`src/rtl/seg_scan_mux.sv`:
```
// Time-multiplexed 8-digit 7-segment scanner with per-slot blanking,
// running-player decimal point and end-of-game whole-display blink.
module seg_scan_mux #(
  parameter int REFRESH_DIV  = 32'd12500,
  parameter int BLANK_CYC    = 32'd16,
  parameter int BLINK_FRAMES = 32'd64,
  parameter int ACTIVE_LOW   = 32'd1
) (
  input  logic       CLK,
  input  logic       CLR,
  input  logic       CE,
  input  logic [6:0] seg0_0,
  input  logic [6:0] seg0_1,
  input  logic [6:0] seg0_2,
  input  logic [6:0] seg0_3,
  input  logic [6:0] seg1_0,
  input  logic [6:0] seg1_1,
  input  logic [6:0] seg1_2,
  input  logic [6:0] seg1_3,
  input  logic       ACTIVE_P1,
  input  logic       ACTIVE_P2,
  input  logic       BLINK_EN,
  output logic [6:0] SEG_OUT,
  output logic       DP_OUT,
  output logic [7:0] AN,
  output logic [2:0] SCAN_IDX
);

  localparam int SW = $clog2(REFRESH_DIV);
  localparam int FW = $clog2(BLINK_FRAMES + 32'd1);
  localparam logic [SW-1:0] SLOT_LAST  = SW'(REFRESH_DIV - 32'd1);
  localparam logic [SW-1:0] BLANK_V    = SW'(BLANK_CYC);
  localparam logic [FW-1:0] FRAME_LAST = FW'(BLINK_FRAMES - 32'd1);
  localparam logic          POL        = (ACTIVE_LOW != 32'd0) ? 1'b1 : 1'b0;

  logic [SW-1:0] slot_cnt_r;
  logic [2:0]    idx_r;
  logic [FW-1:0] frame_cnt_r;
  logic          blink_ph_r;
  logic [6:0]    cap_r;
  logic [6:0]    seg_out_r;
  logic          dp_out_r;
  logic [7:0]    an_r;
  logic [2:0]    scan_idx_r;

  logic [6:0]    sel_s;
  logic          lit_s;
  logic          en_s;
  logic [7:0]    an_nxt_s;
  logic [6:0]    seg_nxt_s;
  logic          dp_nxt_s;

  // Select the digit pattern addressed by the current scan index
  always_comb begin
    sel_s = 7'd0;
    case (idx_r)
      3'd0:    sel_s = seg0_0;
      3'd1:    sel_s = seg0_1;
      3'd2:    sel_s = seg0_2;
      3'd3:    sel_s = seg0_3;
      3'd4:    sel_s = seg1_0;
      3'd5:    sel_s = seg1_1;
      3'd6:    sel_s = seg1_2;
      3'd7:    sel_s = seg1_3;
      default: sel_s = 7'd0;
    endcase
  end

  // Next output values in active-high form, derived from the present counter state
  always_comb begin
    lit_s     = (slot_cnt_r >= BLANK_V);
    en_s      = lit_s && !(BLINK_EN && blink_ph_r);
    an_nxt_s  = 8'd0;
    seg_nxt_s = 7'd0;
    dp_nxt_s  = 1'b0;
    if (en_s) begin
      an_nxt_s = 8'd1 << idx_r;
      dp_nxt_s = ((idx_r == 3'd1) && ACTIVE_P1) || ((idx_r == 3'd5) && ACTIVE_P2);
    end else begin
      an_nxt_s = 8'd0;
      dp_nxt_s = 1'b0;
    end
    if (lit_s) begin
      seg_nxt_s = cap_r;
    end else begin
      seg_nxt_s = 7'd0;
    end
  end

  // Slot, digit, frame and blink counters plus the per-slot pattern capture
  always_ff @(posedge CLK) begin
    if (CLR) begin
      slot_cnt_r  <= '0;
      idx_r       <= 3'd0;
      frame_cnt_r <= '0;
      blink_ph_r  <= 1'b0;
      cap_r       <= 7'd0;
    end else if (CE) begin
      if (slot_cnt_r == '0) begin
        cap_r <= sel_s;
      end
      if (slot_cnt_r == SLOT_LAST) begin
        slot_cnt_r <= '0;
        idx_r      <= idx_r + 3'd1;
        if (idx_r == 3'd7) begin
          if (frame_cnt_r == FRAME_LAST) begin
            frame_cnt_r <= '0;
            blink_ph_r  <= ~blink_ph_r;
          end else begin
            frame_cnt_r <= frame_cnt_r + {{(FW-1){1'b0}}, 1'b1};
          end
        end
      end else begin
        slot_cnt_r <= slot_cnt_r + {{(SW-1){1'b0}}, 1'b1};
      end
    end
  end

  // Registered, polarity-converted display outputs
  always_ff @(posedge CLK) begin
    if (CLR) begin
      seg_out_r  <= {7{POL}};
      dp_out_r   <= POL;
      an_r       <= {8{POL}};
      scan_idx_r <= 3'd0;
    end else if (CE) begin
      seg_out_r  <= seg_nxt_s ^ {7{POL}};
      dp_out_r   <= dp_nxt_s ^ POL;
      an_r       <= an_nxt_s ^ {8{POL}};
      scan_idx_r <= idx_r;
    end
  end

  assign SEG_OUT  = seg_out_r;
  assign DP_OUT   = dp_out_r;
  assign AN       = an_r;
  assign SCAN_IDX = scan_idx_r;

endmodule

```
`config.mk`:
```
export PLATFORM = asap7
export DESIGN_NAME = seg_scan_mux
export DESIGN_NICKNAME = d
export VERILOG_FILES = /design/src/rtl/seg_scan_mux.sv
export SDC_FILE = /design/constraint.sdc
export NUM_CORES = 1
export LEC_CHECK = 0
export ABC_AREA = 0
export ABC_CLOCK_PERIOD_IN_PS = 370
export BUFFER_PORTS_ARGS = -buffer_cell BUFx3_ASAP7_75t_R
export CAP_MARGIN = 20
export CORE_UTILIZATION = 54
export CORNER = TC
export CTS_BUF_LIST = BUFx16f_ASAP7_75t_R
export DETAILED_ROUTE_END_ITERATION = 8
export PLACE_DENSITY = 0.82
export REMOVE_ABC_BUFFERS = 1
export SLEW_MARGIN = 20
export SYNTH_ARGS = -nofsm -noshare
export SYNTH_HDL_FRONTEND = slang
export SYNTH_SLANG_ARGS = --single-unit
```
`constraint.sdc`:
```
# times in ps, capacitances in fF
create_clock -name CLK -period 370 [get_ports CLK]
set_clock_uncertainty 5 [all_clocks]
set_input_delay 37 -clock CLK [delete_from_list [all_inputs] [get_ports CLK]]
set_output_delay 37 -clock CLK [all_outputs]
set_load 2 [all_outputs]
```
==> results of run 1 <==
-- stage by stage --
step	util [%]	instance area [um^2]	std cells	hold slack (ps)
floorplan	-	38.0	284	28.5
global placement	66.4	47.1	430	45.1
detailed placement	66.4	47.1	430	46.5
CTS	68.9	48.9	438	7.73
global route	68.9	48.9	438	6.21
finish	68.9	48.9	438	6.13
-- per-layer routing --
metal  routed length (um)  share of wire [%]  vias up
M2                    317                 37     1590
M7                      0                  0        -
M5                     66                7.8        0
M3                    371                 44      201
M4                     91                 11       62
M6                      0                  0        0
M1                      -                  -     1217
-- area by class of cell --
type | instances | area share [%]
multi-input combinational | 202 | 44.4
sequential | 51 | 30.4
timing repair buffer | 84 | 15.0
tap | 62 | 3.70
clock buffer | 5 | 3.28
inverter | 31 | 2.77
clock inverter | 3 | 0.387
-- power groups by stage --
stage               Combinational [mW]  Sequential (mW)  Clock (mW)
CTS                             0.0318            0.171       0.158
finish                          0.0317            0.171       0.157
global route                    0.0331            0.171       0.163
global placement                0.0316            0.175           0
floorplan                       0.0129            0.175           0
detailed placement              0.0317            0.175           0
-- final timing paths --
path                                  endpoint  depth (start not counted)           start  slack, ps
worst max register to register        cap_r[4]                          5        idx_r[1]         80
worst min-delay path            frame_cnt_r[6]                          2             CLR          6
worst min register to register  frame_cnt_r[6]                          1  frame_cnt_r[6]         46
worst max-delay path                  cap_r[4]                          5        idx_r[1]         80
-- flip-flops by register name (all words and copies together), names as in the netlist --
| name | flops |
|---|---|
| slot_cnt_r | 14 |
| AN | 8 |
| SEG_OUT | 7 |
| cap_r | 7 |
| frame_cnt_r | 7 |
| SCAN_IDX | 3 |
| idx_r | 3 |
| DP_OUT | 1 |
| blink_ph_r | 1 |
-- layout by cell type, fill, tap and decap left out, types with 3 or more instances in the layout --
master    count
AND2x2       21
AND3x1       20
AND4x2        5
AND5x1        3
AO21x1       18
AO222x2       5
AO32x1       17
BUFx16f       5
BUFx3        84
DFFHQNx1     51
INVx1        32
NAND2x1      25
NOR2x1       12
OA211x2       9
OA21x2        9
OAI21x1       3
OAI22x1       7
OR3x1        13
OR5x1         4
XNOR2x2       8
XOR2x2        6
-- kinds of logic after synthesis --
| logic type | Yosys count | synth area share, % |
|---|---|---|
| simple gates | 113 | 27.2 |
| compound gates | 73 | 21.5 |
| flops | 51 | 37.8 |
| buf+inv | 48 | 6.93 |
| xor+xnor | 16 | 6.60 |
==> results.py, run 1 <==
metrics = {
    "status": {
        "outcome": "finished clean",
    },
    "grt": {
        "m4_usage_pct": 2.83,
        "use_m3_pct": 17.3,
        "grt_use_total_pct": 9.33,
        "grtUsagem2_pct": 21.5,
        "grt_overflow": 0,
        "grt_max_degree": 37,
        "grt_pass1_wl_um": 1330,
        "top_usage_layer": "M2",
        "grt_pass1_vias": 2867,
    },
    "timing": {
        "slew_violations": 0,
        "setup_viol": 0,
        "fmax_mhz": 3440,
        "tightest_slew_ps": 112,
        "period_share_pct": 78.5,
        "finalCriticalPeriod_ps": 290,
        "rsz0062_at_grt": "no",
        "fin_tns_setup_ps": 0,
        "hold_viol_final": 0,
        "slew_headroom_pct": 65.1,
        "fin_ws_ps": 79.5,
    },
    "power_and_ir_drop": {
        "ir_drop_mv": 4.14,
        "clockPowerShare_pct": 43.7,
        "power_uw": 361,
        "seq_power_share_pct": 47.5,
        "p_switching_uw": 76.2,
        "swShare_pct": 21.1,
        "cellPowerDensity_nw_per_um2": 7370,
        "p_comb_share_pct": 8.8,
        "leakagePower_nw": 49.6,
        "p_int_uw": 284,
    },
    "synth": {
        "async_reset_ff_share_pct": 0,
        "syn_avg_cell_area_um2": 0.131,
        "ys_seq_area_share_pct": 37.8,
        "syn-cell-area_um2": 39.3,
        "yosysTopAreaCell": "DFFHQNx1",
        "synth.most_common_cell": "DFFHQNx1",
        "yosys-top-cells-count": "DFFHQNx1 (51), INVx1 (31), NAND2x1 (25)",
        "synth_flop_cell": "DFFHQNx1",
        "synth_top_area_share_pct": 37.8,
        "ys_ff_latch": 51,
        "syn-instance-count": 301,
        "synth.area.top_cells": "DFFHQNx1 (38%), NAND2x1 (5.6%), AO32x1 (5.0%)",
        "yosysWarnings": 1,
        "ys_types": 34,
    },
    "die": {
        "io_pins": 81,
        "start_util_pct": 55.4,
        "core_area_um2": 71.0,
        "die_area_um2": 111,
        "die_h_um": 10.5,
        "rows": 31,
        "die_w_um": 10.5,
    },
    "drt": {
        "remaining_drc_errors": 0,
        "num_vias": 3070,
        "ant_nets": 0,
        "drt-vias-per-instance": 7.01,
        "wirelength_um": 846,
        "dr.pass1.iters": 4,
        "wire_per_inst_um": 1.93,
        "drtIter0Drc": 72,
    },
    "worst_setup_path": {
        "cp_top_family": "simple AND/OR/NAND/NOR gates",
        "required_ps": 401,
        "endpoint_kind": "register",
        "arrival_ps": 322,
        "path_class": "reg -> reg",
        "cp_cell_sequence": "NOR2x1 > AND2x2 > AO222x2 > OR3x1 > AO21x1",
        "path_buf_inv": 0,
        "worst_setup_path_start_kind": "register",
        "max_stage_delay_ps": 89,
        "cp_max_fo": 11,
        "crit_slowest_cell": "DFFHQNx1",
    },
    "placed_design": {
        "routabilityCongestion": 0.575,
        "dp_slack_ps": 71.7,
        "hpwlAfterDp_um": 647,
        "port_buffers": 80,
    },
    "clocking": {
        "cts-root-buf": "BUFx16f",
        "htree_levels": 2,
        "postCtsHoldBufs": 0,
        "cts_made_buffers": 5,
        "cts_resized": 0,
        "clkSinkCount": 51,
        "ctsLongestPathBuffers": 2,
        "clk_pin_slew_ps": 13,
        "cts_setup_buffers": 0,
        "worstSkewPairLatency_ps": 41,
        "cts_tree": "done",
    },
    "final_layout": {
        "multi_input_area_um2": 21.7,
        "final_nets": 437,
        "syn_to_final_growth_pct": 24.4,
        "regArea_um2": 14.9,
        "diodes": 0,
        "fillers": 357,
        "layout-drive-gt1-share_pct": 42.6,
    },
    "flow_run": {
        "max_cap_violations": 0,
    },
    "min_path": {
        "min_path_type": "in -> reg",
    },
}
Power figures use the tool's default switching activity.
==> inputs of run 2 (changes only) <==
--- a/config.mk
+++ b/config.mk
@@ -5,15 +5,15 @@
 export SDC_FILE = /design/constraint.sdc
 export NUM_CORES = 1
 export LEC_CHECK = 0
-export ABC_AREA = 0
-export ABC_CLOCK_PERIOD_IN_PS = 370
+export ABC_AREA = 1
+export ABC_CLOCK_PERIOD_IN_PS = 230
 export BUFFER_PORTS_ARGS = -buffer_cell BUFx3_ASAP7_75t_R
 export CAP_MARGIN = 20
-export CORE_UTILIZATION = 54
+export CORE_UTILIZATION = 51
 export CORNER = TC
 export CTS_BUF_LIST = BUFx16f_ASAP7_75t_R
 export DETAILED_ROUTE_END_ITERATION = 8
-export PLACE_DENSITY = 0.82
+export PLACE_DENSITY = 0.79
 export REMOVE_ABC_BUFFERS = 1
 export SLEW_MARGIN = 20
 export SYNTH_ARGS = -nofsm -noshare
==> constraint.sdc (replaced) <==
# times in ps, capacitances in fF
create_clock -name CLK -period 230 [get_ports CLK]
set_clock_uncertainty 5 [all_clocks]
set_input_delay 23 -clock CLK [delete_from_list [all_inputs] [get_ports CLK]]
set_output_delay 23 -clock CLK [all_outputs]
set_load 2 [all_outputs]
==> results.py, run 2 <==
metrics = {
    "timing": {
        "holdWs_ps": 3.95,
        "fmax_mhz": 4230,
        "finalCriticalPeriod_ps": 236,
        "slew_violations": 0,
        "slew_headroom_pct": 75.0,
        "setup_viol": 12,
        "rsz0062_at_grt": "yes",
        "tightest_slew_ps": 80.1,
        "fin_ws_ps": -6.32,
        "period_share_pct": 103,
        "hold_viol_final": 0,
    },
    "clocking": {
        "worstSkewPairLatency_ps": 41,
        "htree_levels": 2,
        "ctsLongestPathBuffers": 2,
        "cts_made_buffers": 5,
        "clk_pin_slew_ps": 12,
        "cts-root-buf": "BUFx16f",
        "cts_tree": "done",
        "clkSinkCount": 51,
    },
    "drt": {
        "drt-vias-per-instance": 6.14,
        "m4_length_um": 112,
        "drtIter0Drc": 64,
        "wl_m2_um": 381,
        "wirelength_um": 1050,
        "dr.pass1.iters": 2,
        "wl_m3_um": 521,
        "ant_nets": 0,
        "num_vias": 3676,
        "wire_per_inst_um": 1.74,
        "remaining_drc_errors": 0,
    },
    "power_and_ir_drop": {
        "swShare_pct": 23.6,
        "power_uw": 615,
        "p_comb_share_pct": 14.3,
        "leakagePower_nw": 69.7,
        "cellPowerDensity_nw_per_um2": 9380,
        "p_switching_uw": 145,
        "p_int_uw": 470,
        "ir_drop_mv": 5.24,
        "seq_power_share_pct": 45.0,
        "clockPowerShare_pct": 40.7,
    },
    "synth": {
        "async_reset_ff_share_pct": 0,
        "syn_avg_cell_area_um2": 0.125,
        "synth_flop_cell": "DFFHQNx1",
        "synth.most_common_cell": "NAND2x1",
        "ys_types": 33,
        "syn-instance-count": 395,
        "yosysWarnings": 1,
        "synth_top_area_share_pct": 30.1,
        "ys_seq_area_share_pct": 30.1,
        "synth.area.top_cells": "DFFHQNx1 (30%), NAND2x1 (11%), AOI21x1 (5.4%)",
        "ys_ff_latch": 51,
        "syn-cell-area_um2": 49.4,
        "yosysTopAreaCell": "DFFHQNx1",
        "yosys-top-cells-count": "NAND2x1 (61), INVx1 (55), DFFHQNx1 (51)",
    },
    "final_layout": {
        "final_common_cell": "BUFx3",
        "diodes": 0,
        "layout_common_cells": "BUFx3 (125), NAND2x1 (59), INVx1 (53)",
        "final_nets": 588,
        "syn_to_final_growth_pct": 32.6,
        "layout-drive-gt1-share_pct": 44.8,
        "fillers": 463,
        "largest_reg_flops": 14,
        "regMostFlops": "slot_cnt_r",
    },
    "grt": {
        "grt_pass1_wl_um": 1650,
        "top_usage_layer": "M2",
        "m4_usage_pct": 2.12,
        "grt_overflow": 0,
        "use_m3_pct": 19.7,
        "grt_max_degree": 25,
        "grtUsagem2_pct": 21.0,
        "grt_use_total_pct": 9.24,
        "grt_pass1_vias": 3668,
    },
    "worst_setup_path": {
        "cp_max_fo": 6,
        "worst_setup_path_start_kind": "register",
        "reg2regPathDepth": 8,
        "path_class": "reg -> reg",
        "required_ps": 259,
        "r2r_end": "frame_cnt_r[3]",
        "r2r_setup_slack_ps": -6,
        "r2r_start": "slot_cnt_r[0]",
        "endpoint_kind": "register",
        "arrival_ps": 265,
    },
    "die": {
        "die_w_um": 11.8,
        "die_h_um": 11.8,
        "io_pins": 81,
        "die_area_um2": 140,
        "rows": 36,
        "start_util_pct": 52.0,
        "core_area_um2": 95.0,
    },
    "flow_run": {
        "max_cap_violations": 0,
    },
    "min_path": {
        "hp-start": "CLR",
        "min_path_type": "in -> reg",
        "min_to": "frame_cnt_r[5]",
        "hold_depth": 2,
    },
    "status": {
        "outcome": "finished with violations",
        "violations": "setup timing",
    },
    "placed_design": {
        "port_buffers": 80,
        "dp_slack_ps": -13.6,
        "hpwlAfterDp_um": 825,
        "routabilityCongestion": 0.542,
    },
}
[run 2: changes by cell type after synthesis, moves of 13 or more]
| cell | change |
|---|---|
| NOR2x1 | +17 |
| AO21x1 | -13 |
| AO32x1 | -17 |
| NAND2x1 | +36 |
| AOI22x1 | +18 |
| OAI21x1 | +19 |
| AOI21x1 | +21 |
| INVx1 | +24 |
[run 2: worst max-delay path by stage]
stage             startpoint             end
2_1_floorplan       idx_r[2]        cap_r[0]
3_3_place_gp   slot_cnt_r[0]        cap_r[1]
3_5_place_dp   slot_cnt_r[0]        cap_r[2]
4_1_cts        slot_cnt_r[0]  frame_cnt_r[0]
5_1_grt        slot_cnt_r[0]  frame_cnt_r[3]
6_report       slot_cnt_r[0]  frame_cnt_r[3]
[run 2: layer usage]
metal | share of wire [%] | up-vias
M6 | 0 | 0
M2 | 36 | 1946
M5 | 2.9 | 0
M7 | 0 | -
M3 | 50 | 170
M4 | 11 | 38
M1 | - | 1522
[run 2: what timing repair did]
action / 4_1_cts / 5_1_grt
setup endpoints to repair: 27 / 36
cloned: 2 / 0
resized for setup: 4 / 18
setup buffers: 3 / 12
hold buffers: 0 / 0
pin swaps: 15 / 28
[run 2: logic make-up (layout without fill, tap and decap cells)]
| family | Yosys count | count (layout) | synth area share (%) |
|---|---|---|---|
| AOI/OAI and AO/OA | 96 | 97 | 23.5 |
| DFF | 51 | 51 | 30.1 |
| buffers and inverters | 77 | 207 | 9.06 |
| xor gates and xnor gates | 8 | 8 | 2.66 |
| and+or+nand+nor | 163 | 164 | 34.7 |
[run 2: worst max-delay path, stage by stage, from the launching register on]
cell	delay, ps
DFFHQNx1	70
NOR2x2	29
NAND2x1	18
NOR2x1	17
NAND2x2	17
NOR3x2	21
BUFx6f	27
NAND2x1	12
AOI21x1	10
[run 2: through the flow]
stage               std cells  setup TNS, ps  utilization, %  area, um^2
floorplan                 378           -807               -        47.6
global placement          574          -88.9            64.1        60.9
detailed placement        574           -161            64.1        60.9
CTS                       587          -65.7            66.7        63.4
global route              599           -256            69.0        65.5
finish                    599          -48.6            69.0        65.5
[run 2: power groups by stage]
stage | clock (mW) | combinational, mW | sequential (mW)
after detailed placement | 0 | 0.0825 | 0.284
after CTS | 0.252 | 0.0837 | 0.277
after global placement | 0 | 0.0817 | 0.283
after global routing | 0.258 | 0.0916 | 0.277
final | 0.250 | 0.0877 | 0.277
after floorplan | 0 | 0.0356 | 0.283
[run 2: area by class of cell]
cell class              count  area (um^2)  share of cell area, %
repair buffers            139         12.9                   19.8
clock inverters             3        0.146                  0.222
well taps                  72         2.10                   3.20
clock buffers               5         1.60                   2.45
multi-input cells         269         31.1                   47.5
flip-flops and latches     51         14.9                   22.7
inverters                  60         2.76                   4.20
==> inputs of run 3 (changes only) <==
--- a/config.mk
+++ b/config.mk
@@ -9,11 +9,12 @@
 export ABC_CLOCK_PERIOD_IN_PS = 230
 export BUFFER_PORTS_ARGS = -buffer_cell BUFx3_ASAP7_75t_R
 export CAP_MARGIN = 20
-export CORE_UTILIZATION = 51
+export CORE_MARGIN = 1.2
+export CORE_UTILIZATION = 45
 export CORNER = TC
 export CTS_BUF_LIST = BUFx16f_ASAP7_75t_R
 export DETAILED_ROUTE_END_ITERATION = 8
-export PLACE_DENSITY = 0.79
+export PLACE_DENSITY = 0.71
 export REMOVE_ABC_BUFFERS = 1
 export SLEW_MARGIN = 20
 export SYNTH_ARGS = -nofsm -noshare
==> results.py, run 3 (synthesis gave the netlist of run 2 again) <==
metrics = {
    "min_path": {
        "min_path_type": "in -> reg",
    },
    "grt": {
        "grt_pass1_wl_um": 1700,
        "grt_use_total_pct": 7.86,
        "grt_max_degree": 19,
        "grt_pass1_vias": 3676,
        "grt_overflow": 0,
    },
    "die": {
        "die_w_um": 12.9,
        "die_h_um": 12.9,
        "rows": 38,
        "core_area_um2": 107,
        "io_pins": 81,
        "start_util_pct": 46.2,
        "die_area_um2": 166,
    },
    "drt": {
        "num_vias": 3725,
        "m4_length_um": 82,
        "wl_m3_um": 495,
        "wire_per_inst_um": 1.73,
        "wl_m2_um": 442,
        "remaining_drc_errors": 0,
        "dr.pass1.iters": 4,
        "drt-vias-per-instance": 6.13,
        "wirelength_um": 1050,
        "drtIter0Drc": 65,
        "ant_nets": 0,
    },
    "placed_design": {
        "routabilityCongestion": 0.551,
        "dpl_cell_area_um2": 61.4,
        "dpl.cell_count": 582,
        "port_buffers": 80,
        "hpwlAfterDp_um": 850,
        "dp_slack_ps": -14.6,
    },
    "worst_setup_path": {
        "worst_setup_path_start_kind": "register",
        "cp_common_cell": "NOR2x2",
        "required_ps": 253,
        "endpoint_kind": "register",
        "path_class": "reg -> reg",
        "cp_max_fo": 5,
        "cp_cell_sequence": "INVx2 > NAND2x2 > NOR2x2 > NAND2x2 > NOR2x2 > AND2x4 > XOR2x2 > NOR2x2",
        "max_stage_delay_ps": 70,
        "arrival_ps": 261,
        "crit_slowest_cell": "DFFHQNx1",
    },
    "final_layout": {
        "layout-drive-gt1-share_pct": 46.1,
        "layout_common_cells": "BUFx3 (133), NAND2x1 (56), INVx1 (54)",
        "stdcell_area_um2": 66.0,
        "fin_cells": 608,
        "fin_util_pct": 61.8,
        "regMostFlops": "slot_cnt_r",
        "diodes": 0,
        "largest_reg_flops": 14,
        "syn_to_final_growth_pct": 33.7,
        "final_nets": 593,
        "final_common_cell": "BUFx3",
    },
    "status": {
        "outcome": "finished with violations",
        "violations": "setup timing",
    },
    "timing": {
        "holdWs_ps": 7.72,
        "hold_viol_final": 0,
        "fmax_mhz": 4210,
        "fin_ws_ps": -7.78,
        "tightest_slew_ps": 83.7,
        "slew_headroom_pct": 73.8,
        "setup_viol": 15,
        "finalCriticalPeriod_ps": 238,
        "slew_violations": 0,
        "fin_tns_setup_ps": -45.5,
        "period_share_pct": 103,
        "rsz0062_at_grt": "yes",
    },
    "clocking": {
        "clk_pin_slew_ps": 12,
        "ctsLongestPathBuffers": 2,
        "cts_made_buffers": 5,
        "htree_levels": 2,
        "clkSinkCount": 51,
        "cts_tree": "done",
        "cts-root-buf": "BUFx16f",
        "worstSkewPairLatency_ps": 42,
    },
    "power_and_ir_drop": {
        "cellPowerDensity_nw_per_um2": 9340,
        "ir_drop_mv": 4.84,
        "power_uw": 617,
        "leakagePower_nw": 70.5,
    },
    "flow_run": {
        "max_cap_violations": 0,
    },
}
-- run 3: final timing paths --
path,start,to,slack (ps),depth (start not counted)
min,CLR,slot_cnt_r[1],8,3
max reg2reg,slot_cnt_r[0],slot_cnt_r[7],-8,8
max,slot_cnt_r[0],slot_cnt_r[7],-8,8
min reg2reg,frame_cnt_r[6],frame_cnt_r[6],56,1
-- run 3: layer usage --
| metal | vias to the layer above | share of wire (%) | global-route usage, % |
|---|---|---|---|
| M7 | - | 0 | 0 |
| M6 | 0 | 0 | 0 |
| M5 | 0 | 3.1 | 1.84 |
| M4 | 40 | 7.8 | 1.78 |
| M3 | 162 | 47 | 15.5 |
| M2 | 1995 | 42 | 19.0 |
| M1 | 1528 | - | - |
-- run 3: area by class of cell --
class                   count  area (um^2)
multi-input cells         267         31.0
clock buffers               5         1.60
well taps                  76         2.22
flip-flops and latches     51         14.9
repair buffers            146         13.5
inverters                  60         2.74
fillers                   580         40.9
clock inverters             3        0.146
-- run 3: worst max-delay path, delay by kind of cell, from the launching register on --
kind	cells	cell delay, ps
and+or+nand+nor	6	101
xor gates and xnor gates	1	29
DFF	1	70
buffers and inverters	1	16
-- run 3: where the power goes --
part	switching [mW]	internal [mW]	leakage (nW)	total, mW
sequential	0.00476	0.272	11.2	0.277
combinational	0.0425	0.0458	56.6	0.0884
clock	0.0988	0.153	2.66	0.252
total	0.146	0.471	70.5	0.617
-- run 3: timing repair --
action / in CTS / in global routing
pin swaps: 14 / 16
setup endpoints to repair: 36 / 45
gates cloned: 1 / 1
hold buffers: 0 / 0
setup buffers: 11 / 6
gates resized for setup: 11 / 11
